**config.mk**
```make
export PLATFORM = asap7
export DESIGN_NAME = stack_unit
export DESIGN_NICKNAME = d
export VERILOG_FILES = /design/src/rtl/stack_unit.sv
export SDC_FILE = /design/constraint.sdc
export NUM_CORES = 1
export LEC_CHECK = 0
export BUFFER_PORTS_ARGS = -buffer_cell BUFx2_ASAP7_75t_R
export CAP_MARGIN = 20
export CORE_ASPECT_RATIO = 0.7
export CORE_UTILIZATION = 59
export CORNER = TC
export DETAILED_ROUTE_END_ITERATION = 7
export MAX_ROUTING_LAYER = M5
export PLACE_DENSITY_LB_ADDON = 0.08
export SYNTH_ARGS = -nofsm -noshare
export SYNTH_HDL_FRONTEND = slang
export SYNTH_SLANG_ARGS = --single-unit
```
**constraint.sdc**
```tcl
# times in ps, capacitances in fF
create_clock -name clk -period 450 [get_ports clk]
set_input_delay 90 -clock clk [delete_from_list [all_inputs] [get_ports clk]]
set_output_delay 90 -clock clk [all_outputs]
set_load 1 [all_outputs]
```
**src/rtl/stack_unit.sv**
```systemverilog
// LIFO operand stack for the stack-machine datapath with registered top-of-stack.
// Optional STACK_BYPASS_EN forwards push data / post-pop top into dout.
module stack_unit #(
   parameter int WIDTH = 8,
   parameter int DEPTH = 16,
   parameter int PTR_W = $clog2(DEPTH) + 1
) (
   input  logic             clk,
   input  logic             rst,
   input  logic             push,
   input  logic             pop,
   input  logic             tos,
   input  logic [WIDTH-1:0] din,
   output logic [WIDTH-1:0] dout,
   output logic [PTR_W-1:0] count,
   output logic             empty,
   output logic             full,
   output logic             ovf,
   output logic             udf
);

   localparam int AW = $clog2(DEPTH);

   logic [WIDTH-1:0] r_mem [DEPTH];
   logic [PTR_W-1:0] r_sp;
   logic [WIDTH-1:0] r_dout;
   logic             r_ovf;
   logic             r_udf;

   logic             w_empty;
   logic             w_full;
   logic             w_rep;
   logic             w_wr;
   logic             w_pop_ok;
   logic [AW-1:0]    w_wr_idx;
   logic [AW-1:0]    w_top_idx;
   logic [AW-1:0]    w_sec_idx;
   logic [WIDTH-1:0] w_top;
   logic [WIDTH-1:0] w_sec;
   logic [WIDTH-1:0] w_dout_nxt;

   assign w_empty   = (r_sp == '0);
   assign w_full    = (r_sp == PTR_W'(DEPTH));
   assign w_wr_idx  = r_sp[AW-1:0];
   assign w_top_idx = r_sp[AW-1:0] - AW'(1);
   assign w_sec_idx = r_sp[AW-1:0] - AW'(2);
   assign w_top     = r_mem[w_top_idx];
   assign w_sec     = r_mem[w_sec_idx];

   // push+pop on a non-empty stack overwrites the top, even when full
   assign w_rep    = push & pop & ~w_empty;
   assign w_wr     = push & ~w_rep & ~w_full;
   assign w_pop_ok = pop & ~push & ~w_empty;

   always_comb begin
      w_dout_nxt = w_empty ? '0 : w_top;
`ifdef STACK_BYPASS_EN
      if (w_wr || w_rep)
         w_dout_nxt = din;
      else if (pop && !push)
         w_dout_nxt = (w_empty || r_sp == PTR_W'(1)) ? '0 : w_sec;
`endif
   end

   always_ff @(posedge clk) begin
      if (w_wr)
         r_mem[w_wr_idx] <= din;
      else if (w_rep)
         r_mem[w_top_idx] <= din;
   end

   always_ff @(posedge clk or negedge rst) begin
      if (!rst) begin
         r_sp   <= '0;
         r_dout <= '0;
         r_ovf  <= 1'b0;
         r_udf  <= 1'b0;
      end else begin
         if (w_wr)
            r_sp <= r_sp + PTR_W'(1);
         else if (w_pop_ok)
            r_sp <= r_sp - PTR_W'(1);
         if (tos)
            r_dout <= w_dout_nxt;
         if (push && !pop && w_full)
            r_ovf <= 1'b1;
         if ((pop || tos) && w_empty)
            r_udf <= 1'b1;
      end
   end

   assign dout  = r_dout;
   assign count = r_sp;
   assign empty = w_empty;
   assign full  = w_full;
   assign ovf   = r_ovf;
   assign udf   = r_udf;

endmodule

```
==> results.py, run 1 <==
metrics = {
    "power": {
        "p_int_uw": 1580,
        "total_power_uw": 2360,
        "power_frac_seq": 0.368,
        "p_leak_uw": 0.0882,
        "swShare": 0.330,
        "power.density_nw_per_um2": 21700,
        "clkPwrFrac": 0.183,
        "ir_worst_vdd_uv": 9090,
        "combPwrFrac": 0.449,
        "power.switching_uw": 778,
    },
    "synth": {
        "async_flop_share": 0.105,
        "yosysTopAreaCellShare": 0.369,
        "postSynthCellCount": 733,
        "synth-xor-area-share": 0.0111,
        "synth.area.top_cells": "DFFHQNx1 (37%), OA21x2 (9.0%), AO21x1 (7.0%)",
        "synth_ff_type": "DFFHQNx1",
        "yosys.area_share.simple": 0.230,
        "synth-compound-area-share": 0.273,
        "ys_seq_elements": 143,
        "synthesis.area_um2": 101,
        "seq_area_frac_synth": 0.425,
        "synth_comb_area_leader": "compound AO/OA/AOI/OAI gates",
        "synth_cell_types": 39,
        "synthAdderAreaFrac": 0.00202,
        "ys_warn_count": 1,
        "synth.avg_cell_area_um2": 0.138,
        "netlist.top_cell.by_area": "DFFHQNx1",
    },
    "clock_tree": {
        "cts_made_buffers": 17,
        "numClockSinks": 143,
        "clockBufferDepth": 2,
        "clk_latency_ps": 88,
        "cts_tree": "done",
        "htreeDepth": 4,
        "clk_pin_slew_worst_paths_ps": 17,
        "cts_resized": 0,
        "clockRootBuffer": "BUFx4",
        "cts_setup_buffers": 0,
        "holdBufCountCts": 0,
    },
    "place": {
        "place_ws_ps": 82.0,
        "postPlaceCellArea_um2": 102,
        "routabilityCongestion": 0.654,
        "dpl.hpwl_mm": 1.50,
        "numPortBuffers": 29,
    },
    "timing": {
        "rsz0062_at_grt": "no",
        "max_clock_freq_mhz": 2510,
        "fin_ws_ps": 50.9,
        "slew_headroom": 0.633,
        "fin_crit_ps": 399,
        "hold_viol": 0,
        "setup_viol": 0,
        "fin_tns_setup_ps": 0,
        "slew_violations": 0,
        "fin_crit_sh": 0.887,
        "worst_pin_slew_ps": 118,
        "fin_skew_ps": 8.71,
    },
    "die": {
        "start_util": 0.600,
        "core_um2": 169,
        "fp.dieW_um": 17.7,
        "die-area_um2": 229,
        "fp.dieH_um": 13.0,
        "core.rowCount": 40,
        "ios": 30,
    },
    "flow_run": {
        "maxCapViolations": 0,
    },
    "worst_setup_path": {
        "max_stage_delay_ps": 88,
        "critPathKind": "reg2out",
        "r2r_setup_slack_ps": 76,
        "cp_num_buf_inv": 3,
        "cp_top_family": "buffers and inverters",
        "path_cells": "INVx1 > BUFx3 > BUFx2",
        "arrival_ps": 309,
        "path_max_fanout": 14,
        "cp-start-kind": "flop",
        "critPathSlowestCell": "DFFASRHQNx1",
        "crit_required_ps": 360,
        "critPathCaptureType": "output port",
    },
    "grt": {
        "grtUsageTotal": 0.155,
        "grt_pass1_vias": 6006,
        "grt_max_degree": 28,
        "overflow": 0,
        "grt_pass1_wl_mm": 3.35,
    },
    "drt": {
        "ant_nets": 0,
        "drt_iter0_markers": 182,
        "drc_errors": 0,
        "first_pass_iters": 4,
        "wirelength_mm": 2.17,
        "routed_via_density": 8.01,
        "vias": 6785,
        "wire_per_inst_um": 2.57,
    },
    "final_layout": {
        "fin_nets": 768,
        "insertedDiodeCount": 0,
        "final_cell_area_um2": 109,
        "drive_gt1_frac": 0.375,
        "finish.utilization": 0.645,
        "area_growth_pct": 7.39,
    },
    "worst_hold_path": {
        "min_path_type": "in2async",
    },
    "outcome": {
        "status": "finished clean",
    },
}
-- final cells by class --
type / count / area [um^2]
Timing Repair Buffer: 42 / 3.37
Tie cell: 15 / 0.656
Tap cell: 80 / 2.33
Fill cell: 855 / 59.9
Clock inverter: 6 / 0.598
Multi-Input combinational cell: 516 / 52.2
Clock buffer: 26 / 5.69
Inverter: 19 / 0.846
Sequential cell: 143 / 43.0
-- path summary, 6_finish.rpt --
| kind | from | end | depth (start not counted) |
|---|---|---|---|
| setup / recovery | count[1]$_DFFE_PN0P_ | count[1] | 3 |
| hold / removal | rst | ovf$_DFFE_PN0P_ | 1 |
| setup reg to reg | count[0]$_DFFE_PN0P_ | count[4]$_DFFE_PN0P_ | 9 |
| hold reg to reg | r_mem[6][6]$_DFFE_PP_ | r_mem[6][6]$_DFFE_PP_ | 1 |
| max in group asynchronous | rst | count[4]$_DFFE_PN0P_ | 1 |
| min in group clk | tos | dout[0]$_DFFE_PN0P_ | 2 |
-- kinds of logic after synthesis --
group,Yosys count
compound gates,256
simple gates,252
flops,143
buf+inv,73
xor+xnor,7
fa+ha+maj,1
other cells,1
-- layout by cell type (no fill, tap or decap), types with 9 or more instances in the layout --
cell type    count
DFFHQNx1       128
OA21x2          89
AO21x1          81
NAND2x1         73
NOR2x1          68
OA211x2         33
BUFx2           30
AND2x2          29
AND3x1          25
OR3x1           24
BUFx10          20
INVx1           18
OA22x2          18
DFFASRHQNx1     15
TIEHIx1         15
OR2x2           11
BUFx3           11
AO221x1          9
-- layer usage --
layer  share of wire  vias up  routed length [um]  GRT usage
M1                 -     2572                   -          -
M3              0.43      450                 930      0.206
M4              0.14       37                 304     0.0470
M6                 0        0                   0          -
M7                 0        -                   0          -
M5             0.017        0                  36     0.0260
M2              0.41     3726                 902      0.311
-- flip-flops by register name, summed over array words and instances, names as in the netlist --
| signal | count |
|---|---|
| r_mem | 128 |
| dout | 8 |
| count | 5 |
| ovf | 1 |
| udf | 1 |
-- power by group through the flow --
stage / registers, uW / clock network (uW) / logic [uW]
detailed placement: 879 / 0 / 1050
finish: 867 / 432 / 1060
global placement: 877 / 0 / 1040
floorplan: 858 / 0 / 934
global route: 879 / 446 / 1100
CTS: 867 / 434 / 1050
-- cell usage after synthesis, types with 5 or more instances --
cell,number
DFFHQNx1,128
OA21x2,89
AO21x1,81
NAND2x1,73
NOR2x1,68
OA211x2,33
BUFx2,31
AND2x2,29
AND3x1,25
OR3x1,24
INVx1,18
OA22x2,18
DFFASRHQNx1,15
BUFx3,11
OR2x2,11
AO221x1,9
AOI211x1,8
BUFx6f,8
NAND2x2,8
AND2x4,7
XNOR2x2,7
AO21x2,5
AOI21x1,5
-- per-stage QoR --
step	hold WS (ps)	std cells
final	10.1	847
after global routing	6.76	847
after CTS	7.98	847
after detailed placement	53.5	815
after global placement	52.8	815
after floorplan	51.3	747
Note: power is estimated with default switching activity, not from simulation.
==> run 2, diff against run 1 <==
- ABC_AREA: unset -> 1
==> run 2 against run 1 <==
  * Clock skew shrank 3.1 ps
  * Die area grew 31%
  * Flip-flop and latch count is the same
  * Via count grew 29%
  * Core utilization shrank 1.4 points
  * First-iteration DRC count shrank 25%
  * Maximum frequency shrank 4.9%
  * Synthesized area grew 37%
  * Critical path type is now reg2reg
  * Critical endpoint is now r_mem[13][6]$_DFFE_PP_
  * Largest cell class unchanged
  * Largest power group unchanged
  * Highest routed layer unchanged
==> results.py, run 2 <==
metrics = {
    "outcome": {
        "status": "finished clean",
    },
    "clock_tree": {
        "htreeDepth": 4,
        "cts_made_buffers": 17,
        "numClockSinks": 143,
        "clockBufferDepth": 2,
        "clk_pin_slew_worst_paths_ps": 17,
        "cts_tree": "done",
        "clockRootBuffer": "BUFx4",
        "clk_latency_ps": 87,
        "cts_setup_buffers": 0,
        "holdBufCountCts": 0,
    },
    "worst_setup_path": {
        "crit_required_ps": 529,
        "critPathCaptureType": "flop",
        "cp_num_buf_inv": 4,
        "critPathKind": "reg2reg",
        "worstRegToRegCells": 10,
        "r2r_start": "count[2]$_DFFE_PN0P_",
        "max_stage_delay_ps": 69,
        "path_max_fanout": 15,
        "critPathSlowestCell": "DFFASRHQNx1",
        "cp_top_family": "buffers and inverters",
        "reg2reg_to": "r_mem[13][6]$_DFFE_PP_",
        "r2r_setup_slack_ps": 31,
        "cp-start-kind": "flop",
        "arrival_ps": 499,
        "crit_top_cell": "NOR2x2",
        "path_cells": "BUFx3 > INVx2 > NOR2x2 > XOR2x2 > INVx3 > AOI21x1 > NOR2x2 > BUFx6f > NAND3x1 > NAND2x1",
    },
    "drt": {
        "first_pass_iters": 4,
        "wirelength_mm": 2.95,
        "vias": 8726,
        "drc_errors": 0,
        "ant_nets": 0,
        "wire_per_inst_um": 2.58,
        "routed_via_density": 7.65,
        "drt_iter0_markers": 136,
    },
    "place": {
        "routabilityCongestion": 0.664,
        "numPortBuffers": 29,
        "place_ws_ps": 29.0,
        "dpl.hpwl_mm": 1.99,
    },
    "power": {
        "power.density_nw_per_um2": 20200,
        "p_leak_uw": 0.105,
        "total_power_uw": 2950,
        "ir_worst_vdd_uv": 7690,
    },
    "synth": {
        "synthTopCellsByCount": "OAI21x1 (167), INVx1 (162), DFFHQNx1 (128)",
        "synthesis.area_um2": 138,
        "postSynthCellCount": 1008,
        "seq_area_frac_synth": 0.311,
        "synth.area.top_cells": "DFFHQNx1 (27%), OAI21x1 (14%), NAND3x2 (8.4%)",
        "async_flop_share": 0.105,
        "yosysMostFrequentCell": "OAI21x1",
        "netlist.top_cell.by_area": "DFFHQNx1",
        "yosysTopAreaCellShare": 0.270,
        "ys_warn_count": 1,
        "synth.avg_cell_area_um2": 0.137,
        "ys_seq_elements": 143,
        "synth_cell_types": 35,
        "synth_ff_type": "DFFHQNx1",
    },
    "grt": {
        "m2_usage": 0.332,
        "grt_pass1_vias": 7574,
        "overflow": 0,
        "grt_max_degree": 36,
        "grt_pass1_wl_mm": 4.42,
        "grt_busiest_layer": "M2",
        "grtUsageTotal": 0.161,
        "grtUsagem3": 0.217,
        "use_m4": 0.0323,
    },
    "timing": {
        "fin_ws_ps": 30.6,
        "hold_viol": 0,
        "fin_tns_setup_ps": 0,
        "hold_slack_ps": 8.02,
        "setup_viol": 0,
        "fin_skew_ps": 5.61,
        "fin_crit_ps": 419,
        "worst_pin_slew_ps": 162,
        "fin_crit_sh": 0.932,
        "max_clock_freq_mhz": 2380,
        "slew_headroom": 0.494,
        "rsz0062_at_grt": "no",
        "slew_violations": 0,
    },
    "final_layout": {
        "regArea_um2": 43.0,
        "most-common-layout-cells": "OAI21x1 (167), INVx1 (161), DFFHQNx1 (128)",
        "drive_gt1_frac": 0.225,
        "fin_nets": 1048,
        "regMostFlops": "r_mem",
        "fillers": 1202,
        "largest_reg_flops": 128,
        "insertedDiodeCount": 0,
        "area_growth_pct": 5.72,
        "final_common_cell": "OAI21x1",
        "multi_input_area_um2": 79.1,
        "finish.utilization": 0.631,
    },
    "die": {
        "fp.dieH_um": 14.8,
        "ios": 30,
        "core_um2": 232,
        "core.rowCount": 47,
        "fp.dieW_um": 20.3,
        "start_util": 0.597,
        "die-area_um2": 300,
    },
    "worst_hold_path": {
        "min_path_type": "in2async",
    },
    "flow_run": {
        "maxCapViolations": 0,
    },
}
==> run 2: area by class of cell <==
| type | count | share of cell area |
|---|---|---|
| Sequential cell | 143 | 0.294 |
| Clock inverter | 8 | 0.00629 |
| Multi-Input combinational cell | 617 | 0.541 |
| Inverter | 167 | 0.0507 |
| Tap cell | 94 | 0.0188 |
| Tie cell | 15 | 0.00449 |
| Timing Repair Buffer | 73 | 0.0492 |
| Clock buffer | 24 | 0.0348 |
==> run 2: worst max path at each step <==
stage,from,endpoint,slack [ps],cells after the start
floorplan,count[1]$_DFFE_PN0P_,count[4]$_DFFE_PN0P_,66,12
finish,count[2]$_DFFE_PN0P_,r_mem[13][6]$_DFFE_PP_,31,10
detailed placement,push,r_mem[12][3]$_DFFE_PP_,29,10
CTS,count[0]$_DFFE_PN0P_,count[0],19,4
global route,count[0]$_DFFE_PN0P_,count[0],21,4
global placement,push,r_mem[0][1]$_DFFE_PP_,32,10
==> run 2: metal layers <==
| metal | vias up | wire (um) |
|---|---|---|
| M2 | 4936 | 1300 |
| M5 | 0 | 40 |
| M6 | 0 | 0 |
| M4 | 44 | 320 |
| M7 | - | 0 |
| M1 | 3240 | - |
| M3 | 506 | 1280 |
==> run 2: cells by family (layout without fill, tap and decap cells) <==
family	Yosys count	in the layout	share of synthesized area
AND/OR/NAND/NOR	330	330	0.326
AO/OA/AOI/OAI	280	280	0.238
buffers and inverters	247	272	0.116
flip-flops	143	143	0.311
XOR/XNOR	6	6	0.00696
adder cells (fa/ha/maj)	1	1	0.00148
other	1	15	0.000317
==> run 2: through the flow <==
| step | instance area [um^2] | instances |
|---|---|---|
| 3_5_place_dp | 140 | 1109 |
| 4_1_cts | 146 | 1141 |
| 5_1_grt | 146 | 1141 |
| 6_report | 146 | 1141 |
| 2_1_floorplan | 139 | 1022 |
| 3_3_place_gp | 140 | 1109 |
==> run 2: what timing repair did <==
item / in CTS / in global routing
setup endpoints to repair: 0 / 1
hold endpoints to repair: 0 / 0
gates resized for setup: 0 / 1
==> run 2: where the power goes <==
part / switching [uW] / internal (uW) / leakage (uW)
Combinational: 1160 / 580 / 0.0648
Sequential: 85.8 / 712 / 0.0319
Clock: 165 / 244 / 0.00849
Total: 1420 / 1540 / 0.105
==> run 3, diff against run 2 <==
- CORE_MARGIN: unset -> 1.5
==> run 3 against run 2 <==
  * Clock power is 9.5% lower
  * Cell count is essentially flat
  * First-iteration DRC count shrank 2.2%
  * Wire length fell by 0.81%
  * Non-clock buffer count grew 3
  * Sequential power about the same
  * Global-route usage down 2.1 points
  * Maximum frequency increased by 1.9%
  * Worst hold slack improved by 0.066 ps
  * Critical path depth did not move
  * Final area decreased by 0.55%
==> results.py, run 3 (synthesis results as in run 2) <==
metrics = {
    "flow_run": {
        "maxCapViolations": 0,
    },
    "timing": {
        "max_clock_freq_mhz": 2430,
        "worst_pin_slew_ps": 165,
        "fin_crit_sh": 0.915,
        "setup_viol": 0,
        "fin_tns_setup_ps": 0,
        "fin_crit_ps": 412,
        "slew_violations": 0,
        "rsz0062_at_grt": "no",
        "slew_headroom": 0.484,
        "fin_skew_ps": 5.37,
        "hold_viol": 0,
    },
    "worst_setup_path": {
        "cp-endpoint": "r_mem[12][1]$_DFFE_PP_",
        "cp_top_family": "buffers and inverters",
        "reg2reg_to": "r_mem[12][1]$_DFFE_PP_",
        "r2r_setup_slack_ps": 38,
        "crit_start": "count[2]$_DFFE_PN0P_",
        "critPathKind": "reg2reg",
        "critPathSlowestCell": "DFFASRHQNx1",
        "crit_required_ps": 518,
        "crit_cells": 10,
        "cp_num_buf_inv": 3,
        "path_cells": "NAND2x2 > NOR2x2 > AOI21x1 > BUFx6f > BUFx3 > XOR2x2 > NAND3x1 > BUFx3 > OAI21x1 > OAI21x1",
        "r2r_start": "count[2]$_DFFE_PN0P_",
        "worstRegToRegCells": 10,
        "arrival_ps": 479,
        "max_stage_delay_ps": 84,
        "cp-start-kind": "flop",
        "path_max_fanout": 32,
        "critPathCaptureType": "flop",
    },
    "clock_tree": {
        "clockBufferDepth": 2,
        "numClockSinks": 143,
        "clockRootBuffer": "BUFx4",
        "htreeDepth": 4,
        "cts_made_buffers": 17,
        "cts_tree": "done",
        "clk_pin_slew_worst_paths_ps": 16,
        "clk_latency_ps": 86,
    },
    "power": {
        "ir_worst_vdd_uv": 9130,
        "power.density_nw_per_um2": 20000,
        "p_leak_uw": 0.104,
    },
    "place": {
        "numPortBuffers": 29,
        "dpl.hpwl_mm": 2.00,
        "postPlaceCellArea_um2": 140,
        "routabilityCongestion": 0.637,
    },
    "grt": {
        "overflow": 0,
        "grt_pass1_vias": 7491,
        "grt_pass1_wl_mm": 4.42,
        "grtUsageTotal": 0.140,
        "grt_max_degree": 39,
    },
    "drt": {
        "vias": 8729,
        "first_pass_iters": 3,
        "wire_per_inst_um": 2.56,
        "ant_nets": 0,
        "routed_via_density": 7.66,
        "drc_errors": 0,
        "wirelength_mm": 2.92,
        "drt_iter0_markers": 133,
    },
    "die": {
        "die-area_um2": 336,
        "core.rowCount": 46,
        "fp.dieW_um": 21.3,
        "core_um2": 227,
        "start_util": 0.610,
        "ios": 30,
        "fp.dieH_um": 15.8,
    },
    "final_layout": {
        "multi_input_area_um2": 79.1,
        "insertedDiodeCount": 0,
        "fin_nets": 1051,
        "fillers": 1169,
        "regMostFlops": "r_mem",
        "drive_gt1_frac": 0.225,
        "most-common-layout-cells": "OAI21x1 (167), INVx1 (162), DFFHQNx1 (128)",
        "final_common_cell": "OAI21x1",
        "largest_reg_flops": 128,
        "final_cell_area_um2": 145,
        "area_growth_pct": 5.14,
        "regArea_um2": 43.0,
    },
    "outcome": {
        "status": "finished clean",
    },
    "worst_hold_path": {
        "min_path_type": "in2async",
    },
}
-- run 3: worst reg2reg max path: stages, from the launching register on --
cell	delay, ps
DFFASRHQNx1	84
NAND2x2	35
NOR2x2	20
AOI21x1	17
BUFx6f	27
BUFx3	23
XOR2x2	39
NAND3x1	29
BUFx3	61
OAI21x1	49
OAI21x1	12
-- run 3: cell type report --
type	count	area share
multi-input cells	617	0.544
flip-flops and latches	143	0.296
inverters	167	0.0509
repair buffers	76	0.0505
clock buffers	23	0.0314
well taps	92	0.0185
tie cells	15	0.00452
clock inverters	7	0.00391
-- run 3: power breakdown --
| group | switching (uW) | leakage (uW) | internal, uW | total, uW |
|---|---|---|---|---|
| Clock | 155 | 0.00741 | 215 | 370 |
| Combinational | 1160 | 0.0651 | 575 | 1730 |
| Sequential | 87.8 | 0.0319 | 712 | 800 |
| Total | 1400 | 0.104 | 1500 | 2900 |
-- run 3: worst min-delay path by stage --
| stage | from | end | slack, ps | depth (start not counted) |
|---|---|---|---|---|
| after floorplan | dout[5]$_DFFE_PN0P_ | dout[5]$_DFFE_PN0P_ | 55 | 1 |
| after global placement | dout[5]$_DFFE_PN0P_ | dout[5]$_DFFE_PN0P_ | 57 | 1 |
| after detailed placement | dout[5]$_DFFE_PN0P_ | dout[5]$_DFFE_PN0P_ | 59 | 1 |
| after CTS | rst | count[2]$_DFFE_PN0P_ | 6 | 1 |
| after global routing | rst | count[3]$_DFFE_PN0P_ | 4 | 1 |
| final | rst | count[2]$_DFFE_PN0P_ | 8 | 1 |
-- run 3: layer usage --
layer	vias to the layer above	share of wire	track usage	routed length [um]
M1	3242	-	-	-
M2	4894	0.42	0.279	1230
M3	549	0.45	0.195	1300
M4	44	0.12	0.0321	337
M5	0	0.017	0.0193	51
M6	0	0	-	0
M7	-	0	-	0
-- run 3: repair_timing --
item,CTS,global route
endpoints found under the setup margin,0,8
gates resized for setup,0,0
hold buffers,0,0
hold endpoints to repair,0,0
setup buffers,0,4
-- run 3: metrics by stage --
step	power (uW)	hold WS, ps	cells	worst slack, ps	util
floorplan	2340	54.9	1022	65.9	-
global placement	2530	57.2	1106	12.8	0.616
detailed placement	2540	59.5	1106	8.31	0.616
CTS	2900	6.35	1136	10.9	0.639
global route	3000	3.81	1140	32.5	0.641
finish	2900	8.08	1140	38.5	0.641
